**config.mk**
```make
export PLATFORM = asap7
export DESIGN_NAME = cla_pipe_addsub
export DESIGN_NICKNAME = d
export VERILOG_FILES = /design/src/rtl/cla_pipe_addsub.sv
export SDC_FILE = /design/constraint.sdc
export NUM_CORES = 1
export LEC_CHECK = 0
export ABC_AREA = 1
export BUFFER_PORTS_ARGS = -buffer_cell BUFx2_ASAP7_75t_R
export CAP_MARGIN = 20
export CORE_ASPECT_RATIO = 0.7
export CORE_MARGIN = 0.75
export CORE_UTILIZATION = 45
export CORNER = TC
export DETAILED_ROUTE_END_ITERATION = 8
export GPL_ROUTABILITY_DRIVEN = 0
export GPL_TIMING_DRIVEN = 0
export HOLD_SLACK_MARGIN = 8.0
export PLACE_DENSITY = 0.68
export SLEW_MARGIN = 10
export SYNTH_ARGS = -nofsm -noshare
export SYNTH_HDL_FRONTEND = slang
export SYNTH_HIERARCHICAL = 1
export SYNTH_MINIMUM_KEEP_SIZE = 0
export SYNTH_SLANG_ARGS = --single-unit
export TNS_END_PERCENT = 20
```
**constraint.sdc**
```tcl
# times in ps, capacitances in fF
create_clock -name clk -period 650 [get_ports clk]
set_clock_uncertainty 20 [all_clocks]
set_input_delay 32.5 -clock clk [delete_from_list [all_inputs] [get_ports clk]]
set_output_delay 32.5 -clock clk [all_outputs]
set_load 0.5 [all_outputs]
```
**src/rtl/cla_pipe_addsub.sv**
```systemverilog
// cla_pipe_addsub: pipelined carry-lookahead adder/subtractor, one 16-bit
// CLA slice per stage, inter-slice carry registered between stages.
//   clk, rst        : clock, asynchronous active-high reset
//   in_valid, a, b  : operation request (two's complement operands)
//   cin, sub        : carry-in, subtract (b inverted, carry-in inverted)
//   sat_en          : clamp result on signed overflow
//   out_valid, s    : registered result, NS = WIDTH/16 cycles after input
//   cout, ovf       : raw MSB carry-out, signed overflow
//   pg, gg          : group propagate / generate over the full width

// 16-bit two-level CLA: 4-bit groups, lookahead across groups.
module cla_pipe_addsub_cla16 (
  input  logic [15:0] i_a,
  input  logic [15:0] i_b,
  input  logic        i_c,
  output logic [15:0] o_s,
  output logic        o_p,
  output logic        o_g
);
  logic [15:0] w_p, w_g, w_c;
  logic [3:0]  w_gp, w_gg, w_gc;

  assign w_p = i_a ^ i_b;
  assign w_g = i_a & i_b;

  always_comb begin
    w_gp = '0;
    w_gg = '0;
    for (int j = 0; j < 4; j++) begin
      w_gp[j] = &w_p[4*j +: 4];
      w_gg[j] = w_g[4*j+3] | (w_p[4*j+3] & w_g[4*j+2])
              | (w_p[4*j+3] & w_p[4*j+2] & w_g[4*j+1])
              | ((&w_p[4*j+1 +: 3]) & w_g[4*j]);
    end
  end

  // group carries fully expanded from the slice carry-in
  assign w_gc[0] = i_c;
  assign w_gc[1] = w_gg[0] | (w_gp[0] & i_c);
  assign w_gc[2] = w_gg[1] | (w_gp[1] & w_gg[0]) | (w_gp[1] & w_gp[0] & i_c);
  assign w_gc[3] = w_gg[2] | (w_gp[2] & w_gg[1]) | (w_gp[2] & w_gp[1] & w_gg[0])
                 | (w_gp[2] & w_gp[1] & w_gp[0] & i_c);

  always_comb begin
    w_c = '0;
    for (int j = 0; j < 4; j++) begin
      w_c[4*j] = w_gc[j];
      for (int i = 1; i < 4; i++)
        w_c[4*j+i] = w_g[4*j+i-1] | (w_p[4*j+i-1] & w_c[4*j+i-1]);
    end
  end

  assign o_s = w_p ^ w_c;
  assign o_p = &w_gp;
  assign o_g = w_gg[3] | (w_gp[3] & w_gg[2]) | (w_gp[3] & w_gp[2] & w_gg[1])
             | (w_gp[3] & w_gp[2] & w_gp[1] & w_gg[0]);
endmodule

module cla_pipe_addsub #(
  parameter int WIDTH       = 32,
  parameter bit SAT_DEFAULT = 1'b0
) (
  input  logic             clk,
  input  logic             rst,
  input  logic             in_valid,
  input  logic [WIDTH-1:0] a,
  input  logic [WIDTH-1:0] b,
  input  logic             cin,
  input  logic             sub,
  input  logic             sat_en,
  output logic             out_valid,
  output logic [WIDTH-1:0] s,
  output logic             cout,
  output logic             ovf,
  output logic             pg,
  output logic             gg
);
  localparam int NS = WIDTH / 16;

  logic [WIDTH-1:0] w_bx;
  logic             w_c0;
  logic             r_vo, r_cout, r_ovf, r_pg, r_gg;
  logic [WIDTH-1:0] r_s;

  assign w_bx = sub ? ~b : b;
  assign w_c0 = cin ^ sub;

  // Stage k: w_ra/w_rb hold the operand slices not yet added (slice k at
  // the bottom), w_full holds result slices 0..k once slice k is summed.
  for (genvar k = 0; k < NS; k++) begin : g_stg
    logic [WIDTH-16*k-1:0] w_ra, w_rb;
    logic                  w_ci, w_pin, w_gin, w_vin, w_sat;
    logic [15:0]           w_sum;
    logic                  w_p, w_g;
    logic [16*k+15:0]      w_full;

    if (k == 0) begin : g_in
      assign w_ra   = a;
      assign w_rb   = w_bx;
      assign w_ci   = w_c0;
      assign w_pin  = 1'b1;
      assign w_gin  = 1'b0;
      assign w_vin  = in_valid;
      assign w_sat  = sat_en;
      assign w_full = w_sum;
    end else begin : g_in
      assign w_ra   = g_stg[k-1].g_mid.r_a;
      assign w_rb   = g_stg[k-1].g_mid.r_b;
      assign w_ci   = g_stg[k-1].g_mid.r_c;
      assign w_pin  = g_stg[k-1].g_mid.r_p;
      assign w_gin  = g_stg[k-1].g_mid.r_g;
      assign w_vin  = g_stg[k-1].g_mid.r_v;
      assign w_sat  = g_stg[k-1].g_mid.r_sat;
      assign w_full = {w_sum, g_stg[k-1].g_mid.r_sum};
    end

    cla_pipe_addsub_cla16 u_cla (
      .i_a (w_ra[15:0]),
      .i_b (w_rb[15:0]),
      .i_c (w_ci),
      .o_s (w_sum),
      .o_p (w_p),
      .o_g (w_g)
    );

    if (k < NS-1) begin : g_mid
      logic [WIDTH-16*k-17:0] r_a, r_b;
      logic [16*k+15:0]       r_sum;
      logic                   r_c, r_p, r_g, r_v, r_sat;

      always_ff @(posedge clk or posedge rst) begin
        if (rst) begin
          r_v   <= 1'b0;
          r_a   <= '0;
          r_b   <= '0;
          r_sum <= '0;
          r_c   <= 1'b0;
          r_p   <= 1'b0;
          r_g   <= 1'b0;
          r_sat <= SAT_DEFAULT;
        end else begin
          r_v   <= w_vin;
          r_a   <= w_ra[WIDTH-16*k-1:16];
          r_b   <= w_rb[WIDTH-16*k-1:16];
          r_sum <= w_full;
          r_c   <= w_g | (w_p & w_ci);
          // running group P/G, composed without the carry-in
          r_p   <= w_pin & w_p;
          r_g   <= w_g | (w_p & w_gin);
          r_sat <= w_sat;
        end
      end
    end else begin : g_last
      logic w_ovf;
      // top slice holds the sign bits: same operand signs, different sum sign
      assign w_ovf = (w_ra[15] == w_rb[15]) && (w_sum[15] != w_ra[15]);

      always_ff @(posedge clk or posedge rst) begin
        if (rst) begin
          r_vo   <= 1'b0;
          r_s    <= '0;
          r_cout <= 1'b0;
          r_ovf  <= 1'b0;
          r_pg   <= 1'b0;
          r_gg   <= 1'b0;
        end else begin
          r_vo   <= w_vin;
          r_s    <= (w_sat && w_ovf) ? {w_ra[15], {(WIDTH-1){~w_ra[15]}}} : w_full;
          r_cout <= w_g | (w_p & w_ci);
          r_ovf  <= w_ovf;
          r_pg   <= w_pin & w_p;
          r_gg   <= w_g | (w_p & w_gin);
        end
      end
    end
  end

  assign out_valid = r_vo;
  assign s         = r_s;
  assign cout      = r_cout;
  assign ovf       = r_ovf;
  assign pg        = r_pg;
  assign gg        = r_gg;
endmodule
```
; Word level (Yosys, flattened, before mapping)
; Cells that the tools add are included.
[classes]
eq_ne = 2
mux = 2
n_reduce_logical = 20
n_bitwise = 166
[op_table]
columns = op, n
row1 = AND 1 bit, 88
row2 = OR 1 bit, 69
row3 = two-way mux 32 bit, 2
row4 = bitwise XOR 16 bit, 4
row5 = AND 16 bit, 2
row6 = NOT 32 bit, 1
row7 = AND reduction 16 bit, 2
row8 = AND reduction 4 bit, 8
row9 = AND reduction 3 bit, 8
row10 = logical AND 1 bit, 2
row11 = == test 1 bit, 1
row12 = != test 1 bit, 1
row13 = NOT 1 bit, 1
row14 = bitwise XOR 1 bit, 1
[totals]
word_cells = 204
output_inout_bits = 37
reg_bits = 90
in_bits = 70

; Logic depth before layout (Yosys ltp)
; Gate-level depths: netlist (run 1).
[depth]
ltp_word = 20
ltp_mapped = 17
depth_no_buf = 16

; By module
; The synthesis (run 1) kept the hierarchy.
[modules_own_cells]
columns = mod, cells_per_inst, seq_area_each_um2, area_per_inst_um2, instances
row1 = cla_pipe_addsub, 269, 34.117, 49.470, 1
row2 = cla_pipe_addsub_cla16, 109, 0.000, 12.335, 2

; Worst setup path before layout (run 1)
; No wires, ideal clock.
[synth_path]
kind = flip-flop to flip-flop
start = register g_stg[0].g_mid.r_a[11]
end = register r_s[10] (netlist: s[10])
arrival_time_ps = 446.7
required_ps = 604.3
stages_incl_launch_ff = 17
period_less_slack_ps = 492.4
setup_time_ps = 25.7
path_slack_ps = 157.6
path_buffers = 1
path_cell_list = DFFASRHQNx1 -> INVx1 -> XNOR2x2 -> NOR2x1 -> NAND2x1 -> OAI21x1 -> AOI21x1 -> NAND2x1 -> FAx1 -> INVx1 -> FAx1 -> FAx1 -> XNOR2x2 -> NAND3x1 -> AOI21x1 -> BUFx6f -> OAI21x1
[synth_between]
elab_chain_cells = 19
elab_cells_between_ends = 30
cone_classes = 1 x eq/ne / 1 x mux / 24 x bitwise / 4 x reduce/logical
[synth_rtl]
columns = item, line
row1 = start: declaration, 127  ; logic [WIDTH-16*k-17:0] r_a, r_b;
row2 = start signal: assignment, 143  ; r_a <= w_ra[WIDTH-16*k-1:16];
row3 = bitwise XOR 16 bit, 23  ; assign w_p = i_a ^ i_b;
row4 = AND 1 bit (on tied branches), "31, 32"
row5 = OR 1 bit / AND 1 bit (equally long branches), "31, 32"
row6 = OR 1 bit, 32  ; | (w_p[4*j+3] & w_p[4*j+2] & w_g[4*j+1])
row7 = OR 1 bit, 33  ; | ((&w_p[4*j+1 +: 3]) & w_g[4*j]);
row8 = OR 1 bit (2 in a row), 41  ; assign w_gc[3] = w_gg[2] | (w_gp[2] & w_gg[1]) | (w_gp[2] & w_gp[1] & w_gg[0])
row9 = OR 1 bit (*), 42  ; | (w_gp[2] & w_gp[1] & w_gp[0] & i_c);
row10 = AND 1 bit (*), 49  ; w_c[4*j+i] = w_g[4*j+i-1] | (w_p[4*j+i-1] & w_c[4*j+i-1]);
row11 = [... 3 more ...], n/a
row12 = AND 1 bit (*), 49
row13 = OR 1 bit (*), 49
row14 = bitwise XOR 16 bit (*), 53  ; assign o_s = w_p ^ w_c;
row15 = named net g_stg[1].w_sum[15], 93  ; logic [15:0] w_sum;
row16 = != test 1 bit (*), 156  ; assign w_ovf = (w_ra[15] == w_rb[15]) && (w_sum[15] != w_ra[15]);
row17 = logical AND 1 bit (*), 156
row18 = logical AND 1 bit (*), 168  ; r_s <= (w_sat && w_ovf) ? {w_ra[15], {(WIDTH-1){~w_ra[15]}}} : w_full;
row19 = two-way mux 32 bit (*), 168
row20 = end signal: assignment, 168
row21 = end: declaration, 83  ; logic [WIDTH-1:0] r_s;
; Mark *: on every way through the listed nets, which the timed path passes. The rest lies on a longest branch.

; Final worst setup path (run 1)
[layout_path]
start = register g_stg[0].g_mid.r_b[11]
end = register r_s[13] (netlist: s[13])
[layout_between]
elab_chain_cells = 19
elab_cells_between_ends = 30
cone_classes = 1 x eq/ne / 1 x mux / 24 x bitwise / 4 x reduce/logical
[layout_rtl]
columns = item, line
row1 = start: declaration, 127
row2 = start signal: assignment, 144  ; r_b <= w_rb[WIDTH-16*k-1:16];
row3 = bitwise XOR 16 bit, 23
row4 = AND 1 bit (on tied branches), "31, 32"
row5 = OR 1 bit / AND 1 bit (equally long branches), "31, 32"
row6 = OR 1 bit, 32
row7 = OR 1 bit, 33
row8 = OR 1 bit (2 in a row), 41
row9 = OR 1 bit (*), 42
row10 = AND 1 bit (*), 49
row11 = [... 3 more ...], n/a
row12 = AND 1 bit (*), 49
row13 = OR 1 bit (*), 49
row14 = bitwise XOR 16 bit (*), 53
row15 = named net g_stg[1].w_sum[15], 93
row16 = != test 1 bit (*), 156
row17 = logical AND 1 bit (*), 156
row18 = logical AND 1 bit (*), 168
row19 = two-way mux 32 bit (*), 168
; Marked as above.

==> results by group, run 1 <==
Timing
  • Final Slew Violations: 0
  • RSZ-0062 raised after global routing: no
  • Max Freq: 1.890 GHz
  • Post-layout minimum cycle time: 529.1 ps
  • Worst setup margin: 120.9 ps
  • Setup tns final: 0 ps
  • Final period utilization: 81.39%
  • Relative slew slack: 76.17%
  • Worst-Margin Slew: 76.24 ps
  • Setup violators final: 0
  • Hold Fails Final Rpt: 0
  • Hold WS: 13.82 ps

Die
  • Chip Height: 12.24 um
  • Die X-Extent: 16.84 um
  • Starting density of the core: 46.07%
  • # IOs: 107
  • Die ar.: 206.1 um2
  • Area of the core: 160.9 um2
  • Row cnt: 39

Placement
  • HPWL after DPL: 954.1 um
  • Port buffer count: 105
  • Pre-CTS WS: 122.6 ps

Setup path
  • Worst Path Arrival: 557 ps
  • Crit Path Class: reg2reg
  • Most used cell, CP: FAx1
  • CP Launch Type: flip-flop
  • WP data required: 678 ps
  • Buf/Inv on CP: 3
  • Worst path max stage delay: 61 ps
  • CP endpoint kind: flip-flop
  • Crit-path cells: INVx1 > XNOR2x2 > NOR2x1 > NAND2x1 > OAI21x1 > AOI21x1 > NAND2x1 > FAx1 > INVx1 > FAx1 > FAx1 > XNOR2x2 > NAND3x1 > AOI21x1 > BUFx6f > OAI21x1
  • Crit path max-delay family: XOR/XNOR gates
  • CP Max Fanout: 10
  • CP max stage cell: DFFASRHQNx1

Clocking
  • Skew-Pair Late Insertion Delay: 67 ps
  • Post-CTS setup buffers: 0
  • Post-cts repair resize count: 0
  • CTS tree: done
  • Clock Tree Buf Depth: 2
  • Clock transition at path regs: 28 ps
  • Number of CTS-inserted buffers: 9
  • Clk root buf: BUFx4
  • Clock H-tree levels: 3
  • Clk sinks: 90

Cells and area
  • Layout area overhead: 40.45%
  • Inserted Diodes: 0
  • Final #Nets: 975
  • Share of cells above drive strength 1: 46.39%
  • Fin util: 64.71%

GRT
  • Global route total overflow: 0
  • Tot GR Track Use: 8.433%
  • First-pass GRT wire length: 2236 um
  • Vias in the first global route: 5197
  • Pin count of the biggest net entering global routing: 43

Detailed routing
  • Residual DRC: 0
  • Via count: 5110
  • Post-DRT Antenna Nets: 0
  • Vias per inst: 5.301
  • DR WL/cell: 1.366 um
  • Iter 0 DRT Violations: 125
  • DRT Wirelength: 1317 um
  • DR pass1 iterations: 4

Hold path
  • HP Class: in2reg

Synth
  • Main synth FF type: DFFASRHQNx1
  • Share of the synthesized area in the top cell type: 46.02%
  • Area of the mapped netlist: 74.14 um2
  • Yosys top cell by area: DFFASRHQNx1
  • Area contributors post-synth: DFFASRHQNx1 (46%), XOR2x2 (9.3%), OAI21x1 (7.9%)
  • Synthesized instance count: 487
  • Syn_area_per_cell: 0.1522 um2
  • Seq/Total Area, Yosys: 46.02%
  • Synth Register Bits: 90
  • Synth warnings: 34
  • Count leader, synth: INVx1
  • Post-synth cell types: 23
  • Async set-or-reset flop fraction in the synthesized netlist: 100.0%
  • Synth cell count leaders: INVx1 (133), DFFASRHQNx1 (90), OAI21x1 (50)

Power
  • Worst vdd ir: 2.178 mV
  • Power Dens Cells: 4887 nW/um2
  • Leak: 0.06643 uW
  • Power Total: 508.9 uW

Run status
  • Status: complete, no violations

Job
  • Max-Cap Viols: 0
==> cells in the final DEF, fill, tap and decap left out <==
cell / instances
OAI21x1: 50
BUFx3: 3
AO21x1: 3
BUFx24: 1
BUFx4: 9
BUFx2: 296
INVx5: 1
OR4x2: 1
TIEHIx1: 90
BUFx16f: 1
BUFx6f: 3
NOR2x2: 5
AND3x2: 2
FAx1: 24
NAND2x2: 1
INVx3: 4
INVx4: 2
NOR2x1: 21
NAND3x1: 7
XOR2x2: 43
AND2x2: 12
NAND2x1: 37
AND4x2: 1
BUFx10: 2
XNOR2x2: 24
XNOR2x1: 6
DFFASRHQNx1: 90
AOI21x1: 15
INVx1: 132
==> worst min-delay path, cell delays in order <==
cell   delay, ps
BUFx2         15
BUFx2         18
BUFx2         17
BUFx2         17
BUFx2         18
==> path summary, 6_finish.rpt <==
| path | startpoint | endpoint | slack, ps | cells after the start |
|---|---|---|---|---|
| max | g_stg[0].g_mid.r_b[11]$_DFF_PP0_ | s[13]$_DFF_PP0_ | 121 | 16 |
| min | a[25] | g_stg[0].g_mid.r_a[9]$_DFF_PP0_ | 14 | 5 |
| max reg2reg | g_stg[0].g_mid.r_b[11]$_DFF_PP0_ | s[13]$_DFF_PP0_ | 121 | 16 |
| min reg2reg | g_stg[0].g_mid.r_v$_DFF_PP0_ | out_valid$_DFF_PP0_ | 26 | 1 |
| max in group asynchronous | rst | s[27]$_DFF_PP0_ | 546 | 6 |
| min in group asynchronous | rst | out_valid$_DFF_PP0_ | 19 | 6 |
==> sequential cells by signal, summed over array words and instances, names as in the netlist, 16 cells and up <==
signal / count
s: 32
g_stg.g_mid.r_a: 16
g_stg.g_mid.r_b: 16
g_stg.g_mid.r_sum: 16
==> cell families (layout without fill, tap and decap cells) <==
logic type                 after synthesis  after routing  synth area share [%]
other                                    1             90               0.05900
and+or+nand+nor                         87             87                 11.54
buffers and inverters                  144            454                 9.282
AOI/OAI and AO/OA                       68             68                 10.58
DFF                                     90             90                 46.02
xor gates and xnor gates                73             73                 15.91
adders and majority gates               24             24                 6.608
==> metrics by stage <==
| step | cell area, um2 | cells |
|---|---|---|
| final | 104.1 | 964 |
| after global routing | 104.1 | 964 |
| after CTS | 101.9 | 934 |
| after detailed placement | 88.75 | 761 |
| after global placement | 87.96 | 759 |
| after floorplan | 78.03 | 576 |
==> area by class of cell <==
class	instances	area [um2]
well taps	78	2.274
flip-flops and latches	90	34.12
repair buffers	294	22.05
multi-input cells	252	33.10
tie cells	90	3.937
plain buffers	10	0.9914
fillers	818	56.79
inverters	134	5.919
clock buffers	11	1.327
clock inverters	5	0.4228
==> routing by layer <==
metal  vias to the layer above  track usage, %  wire, um
M6                           0               0         0
M2                        2793           17.73       476
M1                        2040               -         -
M7                           -               0         0
M3                         212           17.82       688
M5                           0           2.886        55
M4                          65           2.854        97
==> power breakdown <==
group | switching [uW] | internal (uW) | total (uW) | leakage, uW
sequential | 13.2 | 192 | 205 | 0.0161
combinational | 99.2 | 106 | 205 | 0.0482
clock | 57.1 | 41.5 | 98.6 | 0.00217
total | 170 | 339 | 509 | 0.0664
==> repair_timing <==
action / 4_1_cts / 5_1_grt
hold buffers: 157 / 30
hold endpoints to repair: 142 / 16
setup endpoints to repair: 0 / 0
(Power assumes the default switching activity.)
==> inputs of run 2 (changes only) <==
- ABC_AREA: 1 -> 0
- clock period: 650 -> 520 ps (I/O delays scaled with it)
==> run 2 against run 1 <==
  * Area after synthesis decreased by 2.5%
  * Core utilization increased by 0.95 points
  * Critical endpoint is now s[11]$_DFF_PP0_
  * Count of clock-buffer cells in the layout increased by 1
  * Critical path depth decreased by 1
  * Setup slack got worse by 110 ps
  * Synthesized cell count decreased by 4.9%
  * First-iteration DRC count increased by 8.0%
  * Highest routed layer unchanged
  * Die area decreased by 2.2%
  * Largest cell class unchanged
  * Clock power increased by 31%
==> results by group, run 2 <==
Cells and area
  • Fill count: 748 (-8.6%)
  • Final #Nets: 973 (-0.21%)
  • Share of cells above drive strength 1: 57.13% (+11 points)
  • Commonest non-fill, non-tap cells in the layout: BUFx2 (311), INVx1 (103), DFFASRHQNx1 (90), TIEHIx1 (90), XOR2x2 (73)
  • Footprint of the multi-input gates: 32.02 um2 (-3.3%)
  • FF/Latch Area: 34.12 um2 (unchanged)
  • Fin cells: 962 (-0.21%)
  • Layout area overhead: 44.59%
  • Inserted Diodes: 0 (unchanged)
  • Fin util: 65.66% (+0.95 points)
  • Max reg flops: 32 (unchanged)
  • Commonest non-fill, non-tap cell in the layout: BUFx2

Timing
  • Setup tns final: 0 ps (unchanged)
  • Final period utilization: 97.37% (+16 points)
  • Worst setup margin: 13.69 ps (-107.3 ps)
  • Final Slew Violations: 0 (unchanged)
  • RSZ-0062 raised after global routing: yes
  • Post-layout minimum cycle time: 506.3 ps (-22.74 ps)
  • Relative slew slack: 73.11% (-3.1 points)
  • Worst-Margin Slew: 86.04 ps (+9.798 ps)
  • Setup violators final: 0 (unchanged)
  • Hold WS: 11.19 ps (-2.626 ps)
  • Max Freq: 1.975 GHz (+4.5%)
  • Hold Fails Final Rpt: 0 (unchanged)

Detailed routing
  • Iter 0 DRT Violations: 135 (+8.0%)
  • DR WL/cell: 1.509 um (+10%)
  • Residual DRC: 0 (unchanged)
  • DRT Wirelength: 1452 um (+10%)
  • DR pass1 iterations: 4 (unchanged)
  • Post-DRT Antenna Nets: 0 (unchanged)
  • Vias per inst: 5.589 (+5.4%)
  • Via count: 5377 (+5.2%)

Synth
  • Largest family of logic cells by synthesized area: XOR/XNOR gates
  • Synth Register Bits: 90 (unchanged)
  • Yosys top cell by area: DFFASRHQNx1
  • Area contributors post-synth: DFFASRHQNx1 (47%), XOR2x2 (16%), INVx1 (6.9%)
  • Area share of xor/xnor cells in the synthesized design: 16.19% (+0.28 points)
  • Seq/Total Area, Yosys: 47.19% (+1.2 points)
  • Synth cell count leaders: INVx1 (114), DFFASRHQNx1 (90), XOR2x2 (73)
  • Post-synthesis adder-cell area fraction: 8.227% (+1.6 points)
  • Share of the synthesized area in the top cell type: 47.19% (+1.2 points)
  • Post-synthesis simple-gate area fraction: 6.070% (-5.5 points)
  • Async set-or-reset flop fraction in the synthesized netlist: 100.0% (unchanged)
  • Area of the mapped netlist: 72.30 um2 (-2.5%)
  • Synthesized instance count: 463 (-4.9%)
  • Synth warnings: 34 (unchanged)
  • Main synth FF type: DFFASRHQNx1
  • Count leader, synth: INVx1
  • Post-synth cell types: 27 (+17%)
  • Syn_area_per_cell: 0.1562 um2 (+2.6%)
  • Compound-gate portion of the synthesized area: 13.59% (+3.0 points)

Setup path
  • CP endpoint kind: flip-flop
  • CP max stage cell: DFFASRHQNx1
  • Most used cell, CP: FAx1
  • Crit-path cells: INVx2 > XOR2x2 > AND3x1 > AO32x1 > AO21x1 > AO21x1 > FAx1 > INVx1 > FAx1 > FAx1 > XOR2x2 > NAND2x2 > OR2x6 > BUFx12f > AOI21x1
  • CP Launch Type: flip-flop
  • WP data required: 546 ps (-132 ps)
  • CP Max Fanout: 10 (unchanged)
  • Buf/Inv on CP: 3 (unchanged)
  • Worst Path Arrival: 532 ps (-25 ps)
  • Crit path max-delay family: compound AO/OA/AOI/OAI gates
  • Worst path max stage delay: 64 ps (+3 ps)
  • Crit Path Class: reg2reg

Clocking
  • Clock H-tree levels: 3 (unchanged)
  • Clk root buf: BUFx4
  • Clock transition at path regs: 28 ps (about the same)
  • Skew-Pair Late Insertion Delay: 66 ps (about the same)
  • CTS tree: done
  • Clock Tree Buf Depth: 2 (unchanged)
  • Number of CTS-inserted buffers: 9 (unchanged)
  • Clk sinks: 90 (unchanged)

Die
  • # IOs: 107 (unchanged)
  • Die X-Extent: 16.65 um (-1.1%)
  • Die ar.: 201.5 um2 (-2.2%)
  • Row cnt: 39 (unchanged)
  • Area of the core: 159.2 um2 (-1.1%)
  • Starting density of the core: 45.41% (-0.66 points)
  • Chip Height: 12.11 um (-1.1%)

Power
  • Worst vdd ir: 2.485 mV (+14%)
  • Power Dens Cells: 6346 nW/um2 (+30%)
  • Leak: 0.07006 uW (+5.5%)

GRT
  • Global route total overflow: 0 (unchanged)
  • Tot GR Track Use: 8.627% (+0.19 points)
  • Pin count of the biggest net entering global routing: 42 (-2.3%)
  • Vias in the first global route: 5151 (-0.89%)
  • First-pass GRT wire length: 2275 um (+1.7%)

Placement
  • Cell Count Post-Placement: 737 (-3.2%)
  • Pre-CTS WS: -0.9909 ps (-123.6 ps)
  • HPWL after DPL: 988 um (+3.6%)
  • Port buffer count: 105 (unchanged)

Hold path
  • HP Class: in2reg

Job
  • Max-Cap Viols: 0 (unchanged)

Run status
  • Status: complete, no violations
==> run 2: final cells by class <==
class                      count  area share (%)
sequential                    90           32.64
multi-input combinational    245           30.63
timing repair buffer         317           22.83
inverter                     115           4.993
tie                           90           3.766
tap                           78           2.176
clock buffer                  12           1.437
buffer                        11           1.172
clock inverter                 4          0.3626
==> run 2: cells by family (layout without fill, tap and decap cells) <==
kind of cell | Yosys count | count (layout)
AOI/OAI and AO/OA | 93 | 93
adders and majority gates | 32 | 32
xor gates and xnor gates | 73 | 73
buffers and inverters | 127 | 459
DFF | 90 | 90
and+or+nand+nor | 47 | 47
other | 1 | 90
==> run 2: path summary, 6_finish.rpt <==
kind / from / depth (start not counted) / slack [ps] / endpoint
worst max-delay path: g_stg[0].g_mid.r_b[7]$_DFF_PP0_ / 15 / 14 / s[11]$_DFF_PP0_
worst min-delay path: b[12] / 5 / 11 / g_stg[0].g_mid.r_sum[12]$_DFF_PP0_
worst max register to register: g_stg[0].g_mid.r_b[7]$_DFF_PP0_ / 15 / 14 / s[11]$_DFF_PP0_
worst min register to register: g_stg[0].g_mid.r_v$_DFF_PP0_ / 1 / 27 / out_valid$_DFF_PP0_
max in group asynchronous: rst / 7 / 390 / g_stg[0].g_mid.r_a[4]$_DFF_PP0_
min in group asynchronous: rst / 6 / 15 / s[11]$_DFF_PP0_
==> run 2: through the flow <==
| step | power (uW) | cell area [um2] |
|---|---|---|
| after floorplan | 437.4 | 76.20 |
| after global placement | 496.2 | 86.12 |
| after detailed placement | 500.6 | 86.91 |
| after CTS | 655.2 | 100.3 |
| after global routing | 689.3 | 104.5 |
| final | 663.4 | 104.5 |
==> run 2: metal layers <==
layer | track usage, % | up-vias | wire [um]
M2 | 19.02 | 2876 | 510
M3 | 17.82 | 328 | 734
M4 | 2.672 | 76 | 146
M5 | 2.758 | 0 | 60
M1 | - | 2097 | -
M7 | 0 | - | 0
M6 | 0 | 0 | 0
==> run 2: tightest hold or removal path, cell delays in order <==
cell	delay, ps
BUFx2	15
XOR2x2	31
FAx1	18
BUFx2	18
INVx1	6
==> run 2: report_power, final <==
part           total (uW)  switching (uW)  leakage, uW  internal [uW]
Clock                 129            70.8      0.00239           58.0
Sequential            259            20.4       0.0159            239
Combinational         275             116       0.0518            159
Total                 663             208       0.0701            456
==> run 2: what timing repair did <==
item	CTS	global route
hold buffers	153	49
setup buffers	3	5
gates resized for setup	4	11
endpoints found under the hold margin	112	21
setup endpoints to repair	20	23
gates cloned	0	0
pin swaps	2	10
==> inputs of run 3 (changes only) <==
- PLACE_DENSITY: 0.68 -> 0.7
- clock period: 520 -> 655 ps (I/O delays scaled with it)
==> run 3 against run 2 <==
  * Sequential share of layout area rose by 1.3 points
  * Total power decreased by 24%
  * Flip-flop and latch count did not move
  * Register-to-register slack gained 120 ps
  * Non-clock buffer count shrank 42
  * Via count fell by 5.0%
  * Design area down 3.9%
  * First-iteration DRC count shrank 33%
  * Worst hold slack lost 1.1 ps
  * Critical path type unchanged
==> results by group, run 3 (same netlist as run 2, synthesis figures left out) <==
Cells and area
  • Fin cells: 919 (-4.5%)
  • Fin util: 63.11% (-2.5 points)
  • Commonest non-fill, non-tap cells in the layout: BUFx2 (277), INVx1 (113), DFFASRHQNx1 (90), TIEHIx1 (90), XOR2x2 (73)
  • Footprint of the multi-input gates: 31.87 um2 (-0.46%)
  • Layout area overhead: 38.98%
  • Inserted Diodes: 0 (unchanged)
  • Max reg flops: 32 (unchanged)
  • Commonest non-fill, non-tap cell in the layout: BUFx2
  • Fill count: 778 (+4.0%)
  • FF/Latch Area: 34.12 um2 (unchanged)
  • Share of cells above drive strength 1: 53.63% (-3.5 points)
  • Final #Nets: 931 (-4.3%)

Detailed routing
  • Via count: 5107 (-5.0%)
  • Vias per inst: 5.557 (-0.58%)
  • DRT Wirelength: 1374 um (-5.4%)
  • DR pass1 iterations: 4 (unchanged)
  • Residual DRC: 0 (unchanged)
  • Iter 0 DRT Violations: 90 (-33%)
  • Post-DRT Antenna Nets: 0 (unchanged)
  • DR WL/cell: 1.495 um (-0.94%)

Hold path
  • HP Class: in2reg
  • Hold_sp: b[1]
  • Hold Crit Endpoint: g_stg[0].g_mid.r_sum[1]$_DFF_PP0_
  • Hold path depth: 4 (-1)

Setup path
  • Worst path max stage delay: 58 ps (-6 ps)
  • CP Launch Type: flip-flop
  • Reg-to-reg slack, setup: 132 ps (+118 ps)
  • WP data required: 683 ps (+137 ps)
  • Crit path max-delay family: compound AO/OA/AOI/OAI gates
  • CP endpoint kind: flip-flop
  • Number of cells on the worst reg-to-reg path: 15 (unchanged)
  • CP max stage cell: DFFASRHQNx1
  • Crit Path Class: reg2reg
  • Critical R2R Launch: g_stg[0].g_mid.r_b[5]$_DFF_PP0_
  • Worst R2R End: s[28]$_DFF_PP0_
  • CP Max Fanout: 10 (unchanged)
  • Crit-path cells: INVx1 > AO22x1 > AO22x1 > AO32x1 > AO21x1 > AO21x1 > FAx1 > INVx1 > FAx1 > FAx1 > XOR2x2 > NAND2x2 > NOR2x1 > BUFx4f > OA21x2
  • Buf/Inv on CP: 3 (unchanged)
  • Worst Path Arrival: 551 ps (+19 ps)
  • Most used cell, CP: FAx1
  • CP startpoint: g_stg[0].g_mid.r_b[5]$_DFF_PP0_

Timing
  • Relative slew slack: 50.39% (-23 points)
  • Setup violators final: 0 (unchanged)
  • RSZ-0062 raised after global routing: no
  • Worst setup margin: 131.6 ps (+117.9 ps)
  • Setup tns final: 0 ps (unchanged)
  • Hold Fails Final Rpt: 0 (unchanged)
  • Final period utilization: 79.92% (-17 points)
  • Post-layout minimum cycle time: 523.4 ps (+17.13 ps)
  • Max Freq: 1.910 GHz (-3.3%)
  • Worst-Margin Slew: 158.7 ps (+72.70 ps)
  • Final Slew Violations: 0 (unchanged)

GRT
  • First-pass GRT wire length: 2299 um (+1.1%)
  • Global route total overflow: 0 (unchanged)
  • Pin count of the biggest net entering global routing: 38 (-9.5%)
  • Tot GR Track Use: 8.733% (+0.11 points)
  • Vias in the first global route: 5245 (+1.8%)

Clocking
  • Number of CTS-inserted buffers: 9 (unchanged)
  • Clock transition at path regs: 27 ps (-2 ps)
  • Clk sinks: 90 (unchanged)
  • CTS tree: done
  • Skew-Pair Late Insertion Delay: 66 ps (about the same)
  • Clk root buf: BUFx4
  • Clock H-tree levels: 3 (unchanged)
  • Clock Tree Buf Depth: 2 (unchanged)
  • Post-CTS setup buffers: 0 (-3)
  • Post-cts repair resize count: 0 (-4)
  • # hold bufs at CTS: 152 (-0.65%)

Die
  • Die X-Extent: 16.65 um (unchanged)
  • Die ar.: 201.5 um2 (unchanged)
  • Row cnt: 39 (unchanged)
  • Chip Height: 12.11 um (unchanged)
  • Area of the core: 159.2 um2 (unchanged)
  • # IOs: 107 (unchanged)
  • Starting density of the core: 45.41% (unchanged)

Run status
  • Status: complete, no violations

Power
  • Sw power: 158.8 uW (-23%)
  • Combinational Power Share: 41.6% (about the same)
  • Power share of the clock group: 17.6% (-1.8 points)
  • Leak: 0.06526 uW (-6.8%)
  • Sw Share: 31.49% (+0.20 points)
  • Power Total: 504.3 uW (-24%)
  • Worst vdd ir: 2.175 mV (-12%)
  • Power Dens Cells: 5018 nW/um2 (-21%)
  • Reg power frac: 40.8% (+1.7 points)
  • Int Pwr: 345.4 uW (-24%)

Job
  • Max-Cap Viols: 0 (unchanged)

Placement
  • Port buffer count: 105 (unchanged)
  • Cell Count Post-Placement: 737 (unchanged)
  • Pre-CTS WS: 131.0 ps (+132.0 ps)
  • HPWL after DPL: 991.4 um (+0.34%)
-- run 3: cell types whose count changed in the layout (fill, tap and decap cells not counted), sizes merged --
cell / previous run / this run
BUF: 340 / 297
-- run 3: area by class of cell --
type                       count  area share [%]
sequential                    90           33.95
multi-input combinational    245           31.72
timing repair buffer         274           20.37
inverter                     115           5.049
tie                           90           3.918
tap                           78           2.264
buffer                        12           1.219
clock buffer                  11           1.190
clock inverter                 4          0.3192
-- run 3: power groups by stage --
| stage | clock [uW] | combinational [uW] | sequential, uW |
|---|---|---|---|
| finish | 88.7 | 210 | 206 |
| global route | 94.8 | 221 | 208 |
| CTS | 90.2 | 208 | 206 |
| detailed placement | 0 | 186 | 210 |
| global placement | 0 | 183 | 211 |
| floorplan | 0 | 139 | 208 |
-- run 3: layer usage --
layer,vias to the layer above,wire [um],global-route usage (%)
M5,0,60,3.309
M1,2012,-,-
M6,0,0,0
M7,-,0,0
M4,83,109,2.304
M2,2739,506,19.28
M3,273,697,17.96
-- run 3: how the worst max path moves through the flow --
stage	depth (start not counted)	endpoint	slack (ps)
2_1_floorplan	16	s[10]$_DFF_PP0_	168
3_3_place_gp	15	s[12]$_DFF_PP0_	141
6_report	15	s[28]$_DFF_PP0_	132
3_5_place_dp	15	s[12]$_DFF_PP0_	131
4_1_cts	15	s[12]$_DFF_PP0_	131
5_1_grt	15	s[8]$_DFF_PP0_	117
-- run 3: tightest hold or removal path: cells and delay by family --
family / cells / cell delay, ps
xor+xnor: 1 / 31
fa+ha+maj: 1 / 22
buf+inv: 2 / 25
-- run 3: stage by stage --
stage / cell area [um2] / hold WS (ps)
global placement: 86.12 / 18.11
floorplan: 76.20 / 2.374
finish: 100.5 / 10.08
global route: 100.5 / 7.265
detailed placement: 86.79 / 18.22
CTS: 99.39 / -22.69
